--- src/rtl/fim_pf_vf_route_pkg.sv ---
// Shared types for the PF/VF ingress steering demux: route table entry layout,
// FSM state encoding and the per-entry match rule.
package fim_pf_vf_route_pkg;

  localparam int CNT_W   = 16;
  localparam int RT_PF_W = 3;
  localparam int RT_VF_W = 11;

  typedef struct packed {
    logic               en;
    logic               vfa;
    logic [RT_VF_W-1:0] vf;
    logic [RT_PF_W-1:0] pf;
  } route_entry_t;

  typedef enum logic {
    ST_IDLE = 1'b0,
    ST_PKT  = 1'b1
  } fsm_state_t;

  // VF number only participates in the match for VF-active traffic.
  function automatic logic route_lookup(
    input route_entry_t       e,
    input logic [RT_PF_W-1:0] pf,
    input logic [RT_VF_W-1:0] vf,
    input logic               vfa
  );
    return e.en && (e.pf == pf) && (e.vfa == vfa) && (!vfa || (e.vf == vf));
  endfunction

endpackage

--- src/rtl/fim_pf_vf_skid2.sv ---
// Two-entry output buffer carrying {dest, sop, eop, data}; the accept signal is
// registered so nothing on the upstream side depends combinationally on pops.
module fim_pf_vf_skid2 #(
  parameter int WIDTH  = 80,
  parameter int DEST_W = 2
) (
  input  logic              clk,
  input  logic              rst,
  input  logic              i_push,
  input  logic [DEST_W-1:0] i_dest,
  input  logic              i_sop,
  input  logic              i_eop,
  input  logic [WIDTH-1:0]  i_data,
  input  logic              i_pop,
  output logic              o_ready,
  output logic              o_valid,
  output logic [DEST_W-1:0] o_dest,
  output logic              o_sop,
  output logic              o_eop,
  output logic [WIDTH-1:0]  o_data
);

  localparam int EW = DEST_W + 2 + WIDTH;

  logic [EW-1:0] r_mem [2];
  logic          r_wr_ptr;
  logic          r_rd_ptr;
  logic [1:0]    r_count;
  logic          r_ready;
  logic [1:0]    w_count_next;
  logic          w_push;
  logic          w_pop;

  assign w_push = i_push & r_ready;
  assign w_pop  = i_pop & (r_count != 2'd0);

  always_comb begin
    w_count_next = r_count;
    if (w_push && !w_pop)
      w_count_next = r_count + 2'd1;
    else if (!w_push && w_pop)
      w_count_next = r_count - 2'd1;
  end

  always_ff @(posedge clk or posedge rst) begin
    if (rst) begin
      r_mem[0] <= '0;
      r_mem[1] <= '0;
      r_wr_ptr <= 1'b0;
      r_rd_ptr <= 1'b0;
      r_count  <= 2'd0;
      r_ready  <= 1'b0;
    end else begin
      if (w_push) begin
        r_mem[r_wr_ptr] <= {i_dest, i_sop, i_eop, i_data};
        r_wr_ptr        <= ~r_wr_ptr;
      end
      if (w_pop)
        r_rd_ptr <= ~r_rd_ptr;
      r_count <= w_count_next;
      // A pop while full only reopens the input one cycle later.
      r_ready <= (w_count_next != 2'd2);
    end
  end

  assign {o_dest, o_sop, o_eop, o_data} = r_mem[r_rd_ptr];
  assign o_valid = (r_count != 2'd0);
  assign o_ready = r_ready;

endmodule

--- src/rtl/fim_pf_vf_route_demux.sv ---
// Ingress steering for one PF/VF crossbar input: looks up the destination on
// the SOP beat, holds it for the packet and fans beats out one-hot.
//   state   | meaning
//   ST_IDLE | between packets; next accepted beat must carry sop
//   ST_PKT  | inside a packet; beats follow the latched destination
module fim_pf_vf_route_demux
  import fim_pf_vf_route_pkg::*;
#(
  parameter int WIDTH    = 80,
  parameter int N        = 4,
  parameter int PF_W     = RT_PF_W,
  parameter int VF_W     = RT_VF_W,
  parameter int PF_LSB   = 0,
  parameter int VF_LSB   = 3,
  parameter int VFA_BIT  = 14,
  parameter int DEF_PORT = 0
) (
  input  logic                 clk,
  input  logic                 rst,
  input  logic [WIDTH-1:0]     in_data,
  input  logic                 in_sop,
  input  logic                 in_eop,
  input  logic                 in_valid,
  output logic                 in_ready,
  output logic [WIDTH-1:0]     out_data,
  output logic [N-1:0]         out_sop,
  output logic [N-1:0]         out_eop,
  output logic [N-1:0]         out_valid,
  input  logic [N-1:0]         out_ready,
  input  logic                 cfg_we,
  input  logic [$clog2(N)-1:0] cfg_idx,
  input  logic [PF_W+VF_W+1:0] cfg_entry,
  output logic [CNT_W-1:0]     unroute_cnt,
  output logic [CNT_W-1:0]     proto_err_cnt
);

  localparam int IDX_W = $clog2(N);

  route_entry_t     r_table [N];
  fsm_state_t       r_state;
  fsm_state_t       w_state_next;
  logic [IDX_W-1:0] r_dest;
  logic [CNT_W-1:0] r_unroute_cnt;
  logic [CNT_W-1:0] r_err_cnt;

  logic [PF_W-1:0]  w_pf;
  logic [VF_W-1:0]  w_vf;
  logic             w_vfa;
  logic             w_hit;
  logic [IDX_W-1:0] w_lookup_dest;
  logic             w_accept;
  logic             w_push;
  logic [IDX_W-1:0] w_push_dest;
  logic             w_unroute_inc;
  logic             w_err_inc;
  logic             w_in_ready;
  logic             w_head_valid;
  logic [IDX_W-1:0] w_head_dest;
  logic             w_head_sop;
  logic             w_head_eop;
  logic             w_pop;

  assign w_pf     = in_data[PF_LSB +: PF_W];
  assign w_vf     = in_data[VF_LSB +: VF_W];
  assign w_vfa    = in_data[VFA_BIT];
  assign w_accept = in_valid & w_in_ready;

  // Scan downward so the lowest matching index is the one left standing.
  always_comb begin
    w_hit         = 1'b0;
    w_lookup_dest = IDX_W'(DEF_PORT);
    for (int i = N - 1; i >= 0; i--) begin
      if (route_lookup(r_table[i], w_pf, w_vf, w_vfa)) begin
        w_hit         = 1'b1;
        w_lookup_dest = IDX_W'(i);
      end
    end
  end

  always_comb begin
    w_state_next  = r_state;
    w_push        = 1'b0;
    w_push_dest   = r_dest;
    w_unroute_inc = 1'b0;
    w_err_inc     = 1'b0;
    if (w_accept) begin
      case (r_state)
        ST_IDLE: begin
          if (in_sop) begin
            w_push        = 1'b1;
            w_push_dest   = w_lookup_dest;
            w_unroute_inc = !w_hit;
            w_state_next  = in_eop ? ST_IDLE : ST_PKT;
          end else begin
            w_err_inc = 1'b1;
          end
        end
        ST_PKT: begin
          w_push = 1'b1;
          if (in_sop) begin
            w_err_inc     = 1'b1;
            w_push_dest   = w_lookup_dest;
            w_unroute_inc = !w_hit;
          end
          if (in_eop)
            w_state_next = ST_IDLE;
        end
        default: w_state_next = ST_IDLE;
      endcase
    end
  end

  always_ff @(posedge clk or posedge rst) begin
    if (rst) begin
      r_state       <= ST_IDLE;
      r_dest        <= IDX_W'(DEF_PORT);
      r_unroute_cnt <= '0;
      r_err_cnt     <= '0;
      for (int i = 0; i < N; i++)
        r_table[i] <= '0;
    end else begin
      r_state <= w_state_next;
      if (w_push)
        r_dest <= w_push_dest;
      if (w_unroute_inc && (r_unroute_cnt != '1))
        r_unroute_cnt <= r_unroute_cnt + 1'b1;
      if (w_err_inc && (r_err_cnt != '1))
        r_err_cnt <= r_err_cnt + 1'b1;
      if (cfg_we)
        r_table[cfg_idx] <= route_entry_t'(cfg_entry);
    end
  end

  fim_pf_vf_skid2 #(
    .WIDTH  (WIDTH),
    .DEST_W (IDX_W)
  ) u_skid (
    .clk     (clk),
    .rst     (rst),
    .i_push  (w_push),
    .i_dest  (w_push_dest),
    .i_sop   (in_sop),
    .i_eop   (in_eop),
    .i_data  (in_data),
    .i_pop   (w_pop),
    .o_ready (w_in_ready),
    .o_valid (w_head_valid),
    .o_dest  (w_head_dest),
    .o_sop   (w_head_sop),
    .o_eop   (w_head_eop),
    .o_data  (out_data)
  );

  assign w_pop         = w_head_valid & out_ready[w_head_dest];
  assign out_valid     = w_head_valid ? (N'(1) << w_head_dest) : '0;
  assign out_sop       = out_valid & {N{w_head_sop}};
  assign out_eop       = out_valid & {N{w_head_eop}};
  assign in_ready      = w_in_ready;
  assign unroute_cnt   = r_unroute_cnt;
  assign proto_err_cnt = r_err_cnt;

endmodule

--- config.mk ---
export PLATFORM = asap7
export DESIGN_NAME = fim_pf_vf_route_demux
export DESIGN_NICKNAME = d
export VERILOG_FILES = /design/src/rtl/fim_pf_vf_route_pkg.sv /design/src/rtl/fim_pf_vf_skid2.sv /design/src/rtl/fim_pf_vf_route_demux.sv
export SDC_FILE = /design/constraint.sdc
export NUM_CORES = 1
export LEC_CHECK = 0
export BUFFER_PORTS_ARGS = -buffer_cell BUFx2_ASAP7_75t_R
export CORE_ASPECT_RATIO = 0.75
export CORE_MARGIN = 2
export CORE_UTILIZATION = 51
export CORNER = BC
export CTS_BUF_LIST = BUFx8_ASAP7_75t_R
export CTS_CLUSTER_DIAMETER = 10
export DETAILED_ROUTE_END_ITERATION = 16
export GPL_TIMING_DRIVEN = 0
export PLACE_DENSITY_LB_ADDON = 0.08
export SLEW_MARGIN = 25
export SYNTH_ARGS = -nofsm -noshare
export SYNTH_HDL_FRONTEND = slang
export SYNTH_SLANG_ARGS = --single-unit
--- constraint.sdc ---
# times in ps, capacitances in fF
create_clock -name clk -period 732 [get_ports clk]
set_input_delay 36.6 -clock clk [delete_from_list [all_inputs] [get_ports clk]]
set_output_delay 36.6 -clock clk [all_outputs]
set_load 0.5 [all_outputs]
==> results.yml, run 1 <==
status:
  status: "finished, final reports clean"
logic_synthesis:
  ys_ff_latch: 272
  ys_async_sr_fraction_pct: 100
  syn_inst: 1264
  syn_area_sq_um: 201
  synthTopCellsByArea: "DFFASRHQNx1 (51%), OA21x2 (12%), NAND2x1 (11%)"
  yosysWarnings: 1
  synth_flop_cell: "DFFASRHQNx1"
  synth_top_cell_area_share_pct: 51.4
  synth.distinct_cells: 36
  syn-mean-instance-area_sq_um: 0.159
  ys_seq_area_share_pct: 51.4
  synth_top_cell_by_area: "DFFASRHQNx1"
power:
  power.share.switching_pct: 33.7
  max-vdd-ir-drop_uv: 3020
  cellPowerDensity_nw_per_um2: 10500
  p_clk_share_pct: 16.1
  power_frac_seq_pct: 38.3
  pwr-share-comb_pct: 45.6
  switchingPower_mw: 0.902
  p_leak_nw: 137
  p_int_mw: 1.78
clock_tree:
  cts-root-buf: "BUFx8"
  cts_buffers: 30
  htreeDepth: 1
  hold_buffers: 181
  insertion_delay_ps: 67
  post_cts_resize_count: 0
  ctsLongestPathBuffers: 3
  clk_pin_slew_ps: 13
  cts_tree: "built"
  cts_setup_buffers: 0
  clock_sinks: 272
global_route:
  track_usage_pct: 9.85
  busiest_layer: "M2"
  grt_pass1_vias: 13400
  use_m3_pct: 19.1
  m2_usage_pct: 24.0
  grt_util_m4_pct: 2.95
  grt.overflow.total: 0
  grt_pass1_wl_mm: 7.39
  grt_max_degree: 47
final_layout:
  finalNonFillerCells: 2114
  syn_to_final_growth_pct: 26.9
  fin_nets: 2082
  final_common_cell: "BUFx2"
  drive_above_1_share_pct: 48.9
  final_cell_mix: "BUFx2 (486), DFFASRHQNx1 (272), TIEHIx1 (272)"
  nFillCells: 2109
  antenna_cells: 0
floorplanning:
  num_rows: 63
  die_w_microns: 26.9
  core_sq_um: 389
  die_area_sq_um: 570
  start_util_pct: 51.6
  die_y_microns: 21.2
  ios: 233
setup_path:
  worstSetupPathType: "reg -> reg"
  critPathArrivalTime_ps: 337
  crit_fanout: 10
  required_ps: 782
  critPathCaptureType: "flop"
  start_kind: "flop"
sta:
  setup_tns_ps: 0
  setup_viol: 0
  grt_setup_unrepaired: "no"
  slew_headroom_pct: 72.6
  slew_viol_final: 0
  hold_viol_final: 0
  max_slew.worst_pin.slew_ps: 87.8
  fmax_ghz: 3.48
  fin_crit_ps: 287
  finClkSkew_ps: 5.18
  fin_crit_sh_pct: 39.2
  finalHoldWorstSlack_ps: 2.47
drt:
  wl_per_cell_microns: 2.25
  via_per_inst: 6.92
  drc: 0
  dr.pass1.iters: 4
  vias: 14600
  detail-route-antenna-nets: 0
  wl_mm: 4.76
  drt_iter0_markers: 306
run:
  cap_violations: 0
place:
  hpwl_mm: 3.49
  io_buffers: 216
  placed_cells: 1883
  place_congestion: 0.556
worst_hold_path:
  hold_path.class: "in -> reg"
==> cell type report <==
class | count | area (sq um) | share of cell area (%)
multi-input cells | 850 | 88.6 | 34.8
clock inverters | 7 | 0.321 | 0.126
plain buffers | 86 | 6.34 | 2.49
clock buffers | 39 | 6.82 | 2.68
well taps | 126 | 3.67 | 1.44
flip-flops and latches | 272 | 103 | 40.5
repair buffers | 407 | 31.2 | 12.2
tie cells | 272 | 11.9 | 4.68
inverters | 55 | 2.48 | 0.974
==> per-layer routing <==
metal / wire length [microns] / part of all wire, % / up-vias
M3: 2230 / 47 / 925
M1: - / - / 5280
M6: 0 / 0 / 0
M4: 494 / 10 / 201
M7: 0 / 0 / -
M2: 1840 / 39 / 8228
M5: 193 / 4.1 / 0
==> path summary, 6_finish.rpt <==
| kind | to | startpoint | cells after the start | slack, ps |
|---|---|---|---|---|
| hold / removal | r_table[58]$_DFFE_PP0P_ | cfg_entry[10] | 3 | 2 |
| setup / recovery | unroute_cnt[9]$_DFFE_PP0P_ | unroute_cnt[0]$_DFFE_PP0P_ | 8 | 445 |
| min in group asynchronous | u_skid.r_mem[132]$_DFFE_PP0P_ | rst | 4 | 7 |
| hold reg to reg | unroute_cnt[15]$_DFFE_PP0P_ | unroute_cnt[15]$_DFFE_PP0P_ | 1 | 41 |
| max in group asynchronous | r_table[2]$_DFFE_PP0P_ | rst | 7 | 583 |
| setup reg to reg | unroute_cnt[9]$_DFFE_PP0P_ | unroute_cnt[0]$_DFFE_PP0P_ | 8 | 445 |
==> flip-flops by register name, summed over array words and instances, names as in the netlist <==
signal,flops
proto_err_cnt,16
r_dest,2
r_state,1
r_table,64
u_skid.o_ready,1
u_skid.r_count,2
u_skid.r_mem,168
u_skid.r_rd_ptr,1
u_skid.r_wr_ptr,1
unroute_cnt,16
==> logic make-up after synthesis <==
| family | share of synthesized area [%] |
|---|---|
| other | 0.0218 |
| and+or+nand+nor | 18.5 |
| buffers and inverters | 4.38 |
| DFF | 51.4 |
| xor gates and xnor gates | 6.75 |
| AOI/OAI and AO/OA | 19.0 |
==> Yosys cell counts, drive strengths merged, types with 6 or more instances <==
library cell and count:
AND2 95, AND3 16, AND4 7, AO21 10, AOI21 89, BUF 86
DFFASRHQN 272, INV 55, NAND2 242, NOR2 8, OA21 237, OAI21 6
OR3 13, OR4 14, OR5 8, XNOR2 53, XOR2 31
==> power groups by stage <==
stage               sequential [mW]  combinational (mW)  clock (mW)
floorplan                      1.04               0.918           0
global placement               1.06                1.19           0
detailed placement             1.04                1.21           0
CTS                            1.03                1.23       0.436
global route                   1.04                1.28       0.455
finish                         1.03                1.22       0.432
==> per-stage QoR <==
stage	utilization (%)	worst slack, ps	area (sq um)	power (mW)
floorplan	-	177	212	1.96
global placement	59.7	10.7	232	2.25
detailed placement	60.2	451	234	2.24
CTS	65.4	448	254	2.69
global route	65.5	439	254	2.78
finish	65.5	445	254	2.68
==> critical path, stage by stage, from the launching register on <==
cell and delay (ps):
DFFASRHQNx1 50, OR4x2 39, OR5x1 37, OR4x1 36, OR3x1 28, AND5x2 30
BUFx6f 20, AND3x2 18, XNOR2x1 10
No activity file was read; power rests on OpenSTA's default activity.
==> inputs of run 2 (changes only) <==
==> constraint.sdc (replaced) <==
# times in ps, capacitances in fF
create_clock -name clk -period 275 [get_ports clk]
set_input_delay 13.75 -clock clk [delete_from_list [all_inputs] [get_ports clk]]
set_output_delay 13.75 -clock clk [all_outputs]
set_load 0.5 [all_outputs]
==> run 2 against run 1 <==
Sequential power grew to 2.6 times the previous value; utilization rose by 5.4 points; setup slack worse by 440 ps; global-route usage increased by 0.80 points; fmax is 5.3% higher; sequential share of layout area fell by 3.1 points; clock skew increased by 0.11 ps; die area is the same; final cell count increased by 14%; first-iteration DRC count decreased by 10%; clock-buffer cell count rose by 2; largest cell class unchanged.
==> results.yml, run 2 (synthesis gave the netlist of run 1 again) <==
drt:
  drc: 0
  drt_iter0_markers: 275
  detail-route-antenna-nets: 0
  via_per_inst: 6.59
  vias: 15900
  dr.pass1.iters: 4
  wl_per_cell_microns: 2.16
  wl_mm: 5.20
sta:
  worst_slack_ps: 2.31
  grt_setup_unrepaired: "yes"
  setup_viol: 0
  hold_viol_final: 0
  fin_crit_sh_pct: 99.2
  slew_headroom_pct: 34.0
  slew_viol_final: 0
  max_slew.worst_pin.slew_ps: 211
  setup_tns_ps: 0
  fin_crit_ps: 273
  finClkSkew_ps: 5.29
  fmax_ghz: 3.67
final_layout:
  drive_above_1_share_pct: 55.4
  final_cell_mix: "BUFx2 (758), DFFASRHQNx1 (272), TIEHIx1 (272)"
  multiInputGateArea_sq_um: 88.6
  design_area_sq_um: 275
  top_register: "u_skid.r_mem"
  largest_reg_flops: 168
  seqCellArea_sq_um: 103
  syn_to_final_growth_pct: 37.3
  nFillCells: 1988
  postLayoutCoreUtil_pct: 70.9
  antenna_cells: 0
  top_regs: "u_skid.r_mem x168, r_table x64"
  fin_nets: 2365
  finalNonFillerCells: 2407
  final_common_cell: "BUFx2"
clock_tree:
  htreeDepth: 1
  ctsLongestPathBuffers: 3
  cts-root-buf: "BUFx8"
  cts_tree: "built"
  clk_pin_slew_ps: 13
  clock_sinks: 272
  insertion_delay_ps: 66
  cts_buffers: 31
global_route:
  grt.overflow.total: 0
  track_usage_pct: 10.7
  grt_pass1_vias: 14500
  grt_pass1_wl_mm: 7.98
  grt_max_degree: 85
power:
  power_frac_seq_pct: 36.0
  switchingPower_mw: 2.54
  p_int_mw: 5.02
  cellPowerDensity_nw_per_um2: 27500
  max-vdd-ir-drop_uv: 7930
  p_leak_nw: 151
  p_clk_share_pct: 16.2
  pwr-share-comb_pct: 47.8
  power.share.switching_pct: 33.6
setup_path:
  crit_slowest_cell: "DFFASRHQNx1"
  worstSetupPathType: "reg -> reg"
  crit_family: "buffers and inverters"
  crit_fanout: 10
  crit_path_max_incr_delay_ps: 39
  crit_buf_inv: 5
  critical_path.most_common_cell: "BUFx2"
  critPathArrivalTime_ps: 323
  startpoint: "u_skid.o_ready$_DFF_PP0_"
  required_ps: 325
  critPathCaptureType: "flop"
  worstPathCellList: "INVx1, AND2x2, OA21x2, BUFx2, NAND2x1, BUFx2, BUFx2, NAND2x1, OA21x2, BUFx2"
  r2r-start: "u_skid.o_ready$_DFF_PP0_"
  start_kind: "flop"
  r2r_slack_ps: 2
place:
  post-place-ws_ps: -6.49
  hpwl_mm: 3.50
  io_buffers: 216
  placed_cells: 1880
  post_dp_cell_area_sq_um: 233
  place_congestion: 0.551
status:
  status: "finished, final reports clean"
worst_hold_path:
  hold_start: "in_valid"
  hold_path.class: "in -> reg"
floorplanning:
  die_w_microns: 26.9
  start_util_pct: 51.6
  die_y_microns: 21.2
  core_sq_um: 389
  die_area_sq_um: 570
  num_rows: 63
  ios: 233
run:
  cap_violations: 0
-- run 2: changes by cell type in the layout (fill, tap and decap cells not counted) --
cell	before	now
BUFx16f	6	3
INVx3	1	0
BUFx3	0	13
BUFx8	39	41
INVx1	57	60
INVx2	4	10
BUFx2	486	758
INVx6	0	1
-- run 2: worst register-to-register path, stage by stage (launching register included) --
cell,delay [ps]
DFFASRHQNx1,39
INVx1,15
AND2x2,29
OA21x2,24
BUFx2,22
NAND2x1,18
BUFx2,28
BUFx2,38
NAND2x1,17
OA21x2,17
BUFx2,13
-- run 2: power by group through the flow --
stage          Sequential (mW)  Clock (mW)  Combinational (mW)
3_3_place_gp              2.78           0                3.18
3_5_place_dp              2.76           0                3.21
4_1_cts                   2.72        1.23                3.58
6_report                  2.72        1.22                3.62
5_1_grt                   2.76        1.28                3.80
2_1_floorplan             2.74           0                2.44
-- run 2: final cells by class --
class / instances / share of cell area, %
sequential: 272 / 37.5
multi-input combinational: 850 / 32.2
timing repair buffer: 689 / 18.6
tie: 272 / 4.32
clock buffer: 41 / 2.61
buffer: 86 / 2.31
tap: 126 / 1.33
inverter: 55 / 0.916
clock inverter: 16 / 0.291
-- run 2: final timing paths --
kind                                                  to  cells after the start
max                        u_skid.r_mem[121]$_DFFE_PP0P_                     10
min                         proto_err_cnt[2]$_DFFE_PP0P_                      4
max reg2reg                u_skid.r_mem[121]$_DFFE_PP0P_                     10
min reg2reg                  unroute_cnt[15]$_DFFE_PP0P_                      1
max in group asynchronous  u_skid.r_mem[147]$_DFFE_PP0P_                      7
min in group asynchronous     unroute_cnt[4]$_DFFE_PP0P_                      6
-- run 2: repair_timing --
item                                    CTS  global route
gates cloned                              0             0
pin swaps                                 2             9
endpoints found under the hold margin   296            60
endpoints found under the setup margin   12            32
hold buffers                            390            69
setup buffers                             7             4
resized for setup                         0             2
-- run 2: stage by stage --
step                hold slack, ps  power, mW
finish                        2.57       7.57
global route                0.0518       7.83
CTS                          -34.8       7.53
detailed placement            26.4       5.97
global placement              26.5       5.96
floorplan                     9.21       5.18
-- run 2: routing by layer --
| metal | global-route usage (%) | routed length [microns] |
|---|---|---|
| M3 | 21.4 | 2500 |
| M4 | 2.87 | 550 |
| M5 | 2.48 | 204 |
| M2 | 25.3 | 1940 |
| M6 | 0 | 0 |
| M7 | 0 | 0 |
==> inputs of run 3 (changes only) <==
--- a/config.mk
+++ b/config.mk
@@ -5,6 +5,7 @@
 export SDC_FILE = /design/constraint.sdc
 export NUM_CORES = 1
 export LEC_CHECK = 0
+export ABC_AREA = 1
 export BUFFER_PORTS_ARGS = -buffer_cell BUFx2_ASAP7_75t_R
 export CORE_ASPECT_RATIO = 0.75
 export CORE_MARGIN = 2
@@ -15,7 +16,6 @@
 export DETAILED_ROUTE_END_ITERATION = 16
 export GPL_TIMING_DRIVEN = 0
 export PLACE_DENSITY_LB_ADDON = 0.08
-export SLEW_MARGIN = 25
 export SYNTH_ARGS = -nofsm -noshare
 export SYNTH_HDL_FRONTEND = slang
 export SYNTH_SLANG_ARGS = --single-unit
==> run 3 against run 2 <==
First-iteration DRC count increased by 51%; sequential power decreased by 2%; sequential share of layout area shrank 1.7 points; synthesized cell count rose by 16%; register-to-register slack improved by 12 ps; total power fell by 2.0%; non-clock buffer count increased by 18; clock power is essentially flat.
==> results.yml, run 3 <==
final_layout:
  final_common_cell: "BUFx2"
  finalNonFillerCells: 2628
  drive_above_1_share_pct: 41.5
  syn_to_final_growth_pct: 35.6
  fin_nets: 2587
  top_regs: "u_skid.r_mem x168, r_table x64"
  top_register: "u_skid.r_mem"
  nFillCells: 2073
  final_cell_mix: "BUFx2 (758), NOR2x1 (291), DFFASRHQNx1 (272), TIEHIx1 (272), AO21x1 (257)"
  largest_reg_flops: 168
  antenna_cells: 0
floorplanning:
  die_w_microns: 27.6
  die_area_sq_um: 599
  die_y_microns: 21.7
  num_rows: 64
  start_util_pct: 52.4
  ios: 233
  core_sq_um: 406
logic_synthesis:
  syn_inst: 1471
  synthTopCellsByArea: "DFFASRHQNx1 (48%), NOR2x1 (12%), AO21x1 (11%)"
  ys_ff_latch: 272
  synth_flop_cell: "DFFASRHQNx1"
  netlist_top_cells_count: "NOR2x1 (291), DFFASRHQNx1 (272), AO21x1 (257), INVx1 (153), NAND2x1 (105)"
  synth_top_cell_area_share_pct: 48.4
  syn_area_sq_um: 213
  synth_xor_area_share_pct: 6.42
  synth_adder_area_share_pct: 0
  ys_seq_area_share_pct: 48.4
  yosysWarnings: 1
  synthMostInstantiatedCell: "NOR2x1"
  syn-mean-instance-area_sq_um: 0.145
  synth_top_cell_by_area: "DFFASRHQNx1"
  ys_async_sr_fraction_pct: 100
  yosys.area_share.simple_pct: 21.8
  synth-compound-area-share_pct: 16.8
  synth.distinct_cells: 34
  synth_comb_area_leader: "simple AND/OR/NAND/NOR gates"
clock_tree:
  post_cts_resize_count: 0
  cts_buffers: 31
  cts-root-buf: "BUFx8"
  insertion_delay_ps: 66
  clk_pin_slew_ps: 11
  cts_tree: "built"
  ctsLongestPathBuffers: 3
  clock_sinks: 272
  htreeDepth: 1
power:
  max-vdd-ir-drop_uv: 7650
  cellPowerDensity_nw_per_um2: 25700
  p_leak_nw: 146
setup_path:
  crit_slowest_cell: "DFFASRHQNx1"
  cp.depth: 9
  critPathCaptureType: "flop"
  rr_worst_depth: 9
  critPathArrivalTime_ps: 313
  start_kind: "flop"
  required_ps: 327
  crit_fanout: 10
  crit_buf_inv: 1
  worstPathCellList: "NOR2x1, AND2x2, NAND2x2, NOR2x2, AND3x4, NAND3x1, OAI21x1, BUFx3, XOR2x2"
  worstSetupPathType: "reg -> reg"
  crit_family: "simple AND/OR/NAND/NOR gates"
  crit_path_max_incr_delay_ps: 53
drt:
  via_per_inst: 6.42
  drt-m2-wl_mm: 1.91
  drc: 0
  wl_m4_microns: 588
  wl_mm: 5.26
  wl_per_cell_microns: 2.00
  detail-route-antenna-nets: 0
  dr.pass1.iters: 4
  drt_iter0_markers: 416
  vias: 16900
  dr_wl_m3_mm: 2.57
global_route:
  grt.overflow.total: 0
  grt_pass1_wl_mm: 8.20
  grt_pass1_vias: 15500
  track_usage_pct: 10.3
  grt_max_degree: 94
sta:
  fin_crit_sh_pct: 94.9
  setup_viol: 0
  slew_headroom_pct: 38.8
  finClkSkew_ps: 4.59
  grt_setup_unrepaired: "no"
  max_slew.worst_pin.slew_ps: 196
  fmax_ghz: 3.83
  finalHoldWorstSlack_ps: 2.44
  hold_viol_final: 0
  worst_slack_ps: 14.1
  fin_crit_ps: 261
  slew_viol_final: 0
place:
  io_buffers: 220
  place_congestion: 0.558
  placed_cells: 2093
  post-place-ws_ps: 4.56
  hpwl_mm: 3.56
run:
  cap_violations: 0
worst_hold_path:
  hold_depth: 5
  hold_path.class: "in -> reg"
status:
  status: "finished, final reports clean"
==> run 3: cell types whose count changed in the layout (fill, tap and decap cells not counted), sizes merged, moves of 12 or more <==
cell | before | now
AND2 | 95 | 27
AO21 | 10 | 257
AOI21 | 89 | 20
BUF | 816 | 835
INV | 71 | 168
NAND2 | 242 | 119
NAND3 | 0 | 20
NOR2 | 8 | 295
OA21 | 237 | 62
OAI21 | 6 | 34
OR3 | 13 | 1
OR4 | 14 | 1
XNOR2 | 53 | 14
XOR2 | 31 | 71
==> run 3: metrics by stage <==
stage                     TNS, ps  total power [mW]  utilization, %  instance area, sq um
after floorplan                 0              5.01               -                   225
after global placement     -21344              5.79            60.2                   245
after detailed placement        0              5.80            60.5                   246
after CTS                       0              7.37            70.2                   285
after global routing            0              7.69            71.1                   289
final                           0              7.42            71.1                   289
==> run 3: repair_timing <==
| item | 4_1_cts | 5_1_grt |
|---|---|---|
| endpoints found under the hold margin | 336 | 29 |
| setup buffers | 0 | 13 |
| hold buffers | 430 | 38 |
| setup endpoints to repair | 0 | 10 |
==> run 3: cells by family after synthesis <==
family                    after synthesis
buffers and inverters                 245
AOI/OAI and AO/OA                     377
xor gates and xnor gates               85
DFF                                   272
and+or+nand+nor                       491
other                                   1
==> run 3: worst paths after layout <==
check                                                     end  slack (ps)                          start
worst max-delay path             proto_err_cnt[0]$_DFFE_PP0P_          14   proto_err_cnt[0]$_DFFE_PP0P_
worst min-delay path                      r_state$_DFFE_PP0P_           2                       in_valid
worst max register to register   proto_err_cnt[0]$_DFFE_PP0P_          14   proto_err_cnt[0]$_DFFE_PP0P_
worst min register to register  u_skid.r_mem[165]$_DFFE_PP0P_          38  u_skid.r_mem[165]$_DFFE_PP0P_
max in group asynchronous        u_skid.r_mem[34]$_DFFE_PP0P_         130                            rst
min in group asynchronous          unroute_cnt[7]$_DFFE_PP0P_           9                            rst
==> run 3: per-layer routing <==
layer	track usage [%]	share of wire [%]
M2	24.5	36
M3	21.0	49
M4	2.58	11
M5	2.27	3.7
M6	0	0
M7	0	0
==> run 3: worst reg2reg max path: cells and delay by family (launching register included) <==
family	cells	stage delay, ps
simple gates	6	115
buf+inv	1	31
flops	1	53
xor+xnor	1	28
compound gates	1	22
==> run 3: layout make-up <==
type                       instances  area [sq um]  share of cell area [%]
sequential                       272           103                    35.7
tie                              272          11.9                    4.12
clock inverter                    12         0.539                   0.187
multi-input combinational        953          95.7                    33.1
clock buffer                      42          7.35                    2.55
tap                              128          3.73                    1.29
buffer                            89          7.12                    2.46
timing repair buffer             704          52.3                    18.1
inverter                         156          6.97                    2.41
==> run 3: power breakdown <==
part | switching (mW) | total [mW] | leakage, nW | internal, mW
Sequential | 0.468 | 2.66 | 31.5 | 2.19
Combinational | 1.60 | 3.54 | 108 | 1.94
Clock | 0.522 | 1.22 | 6.60 | 0.694
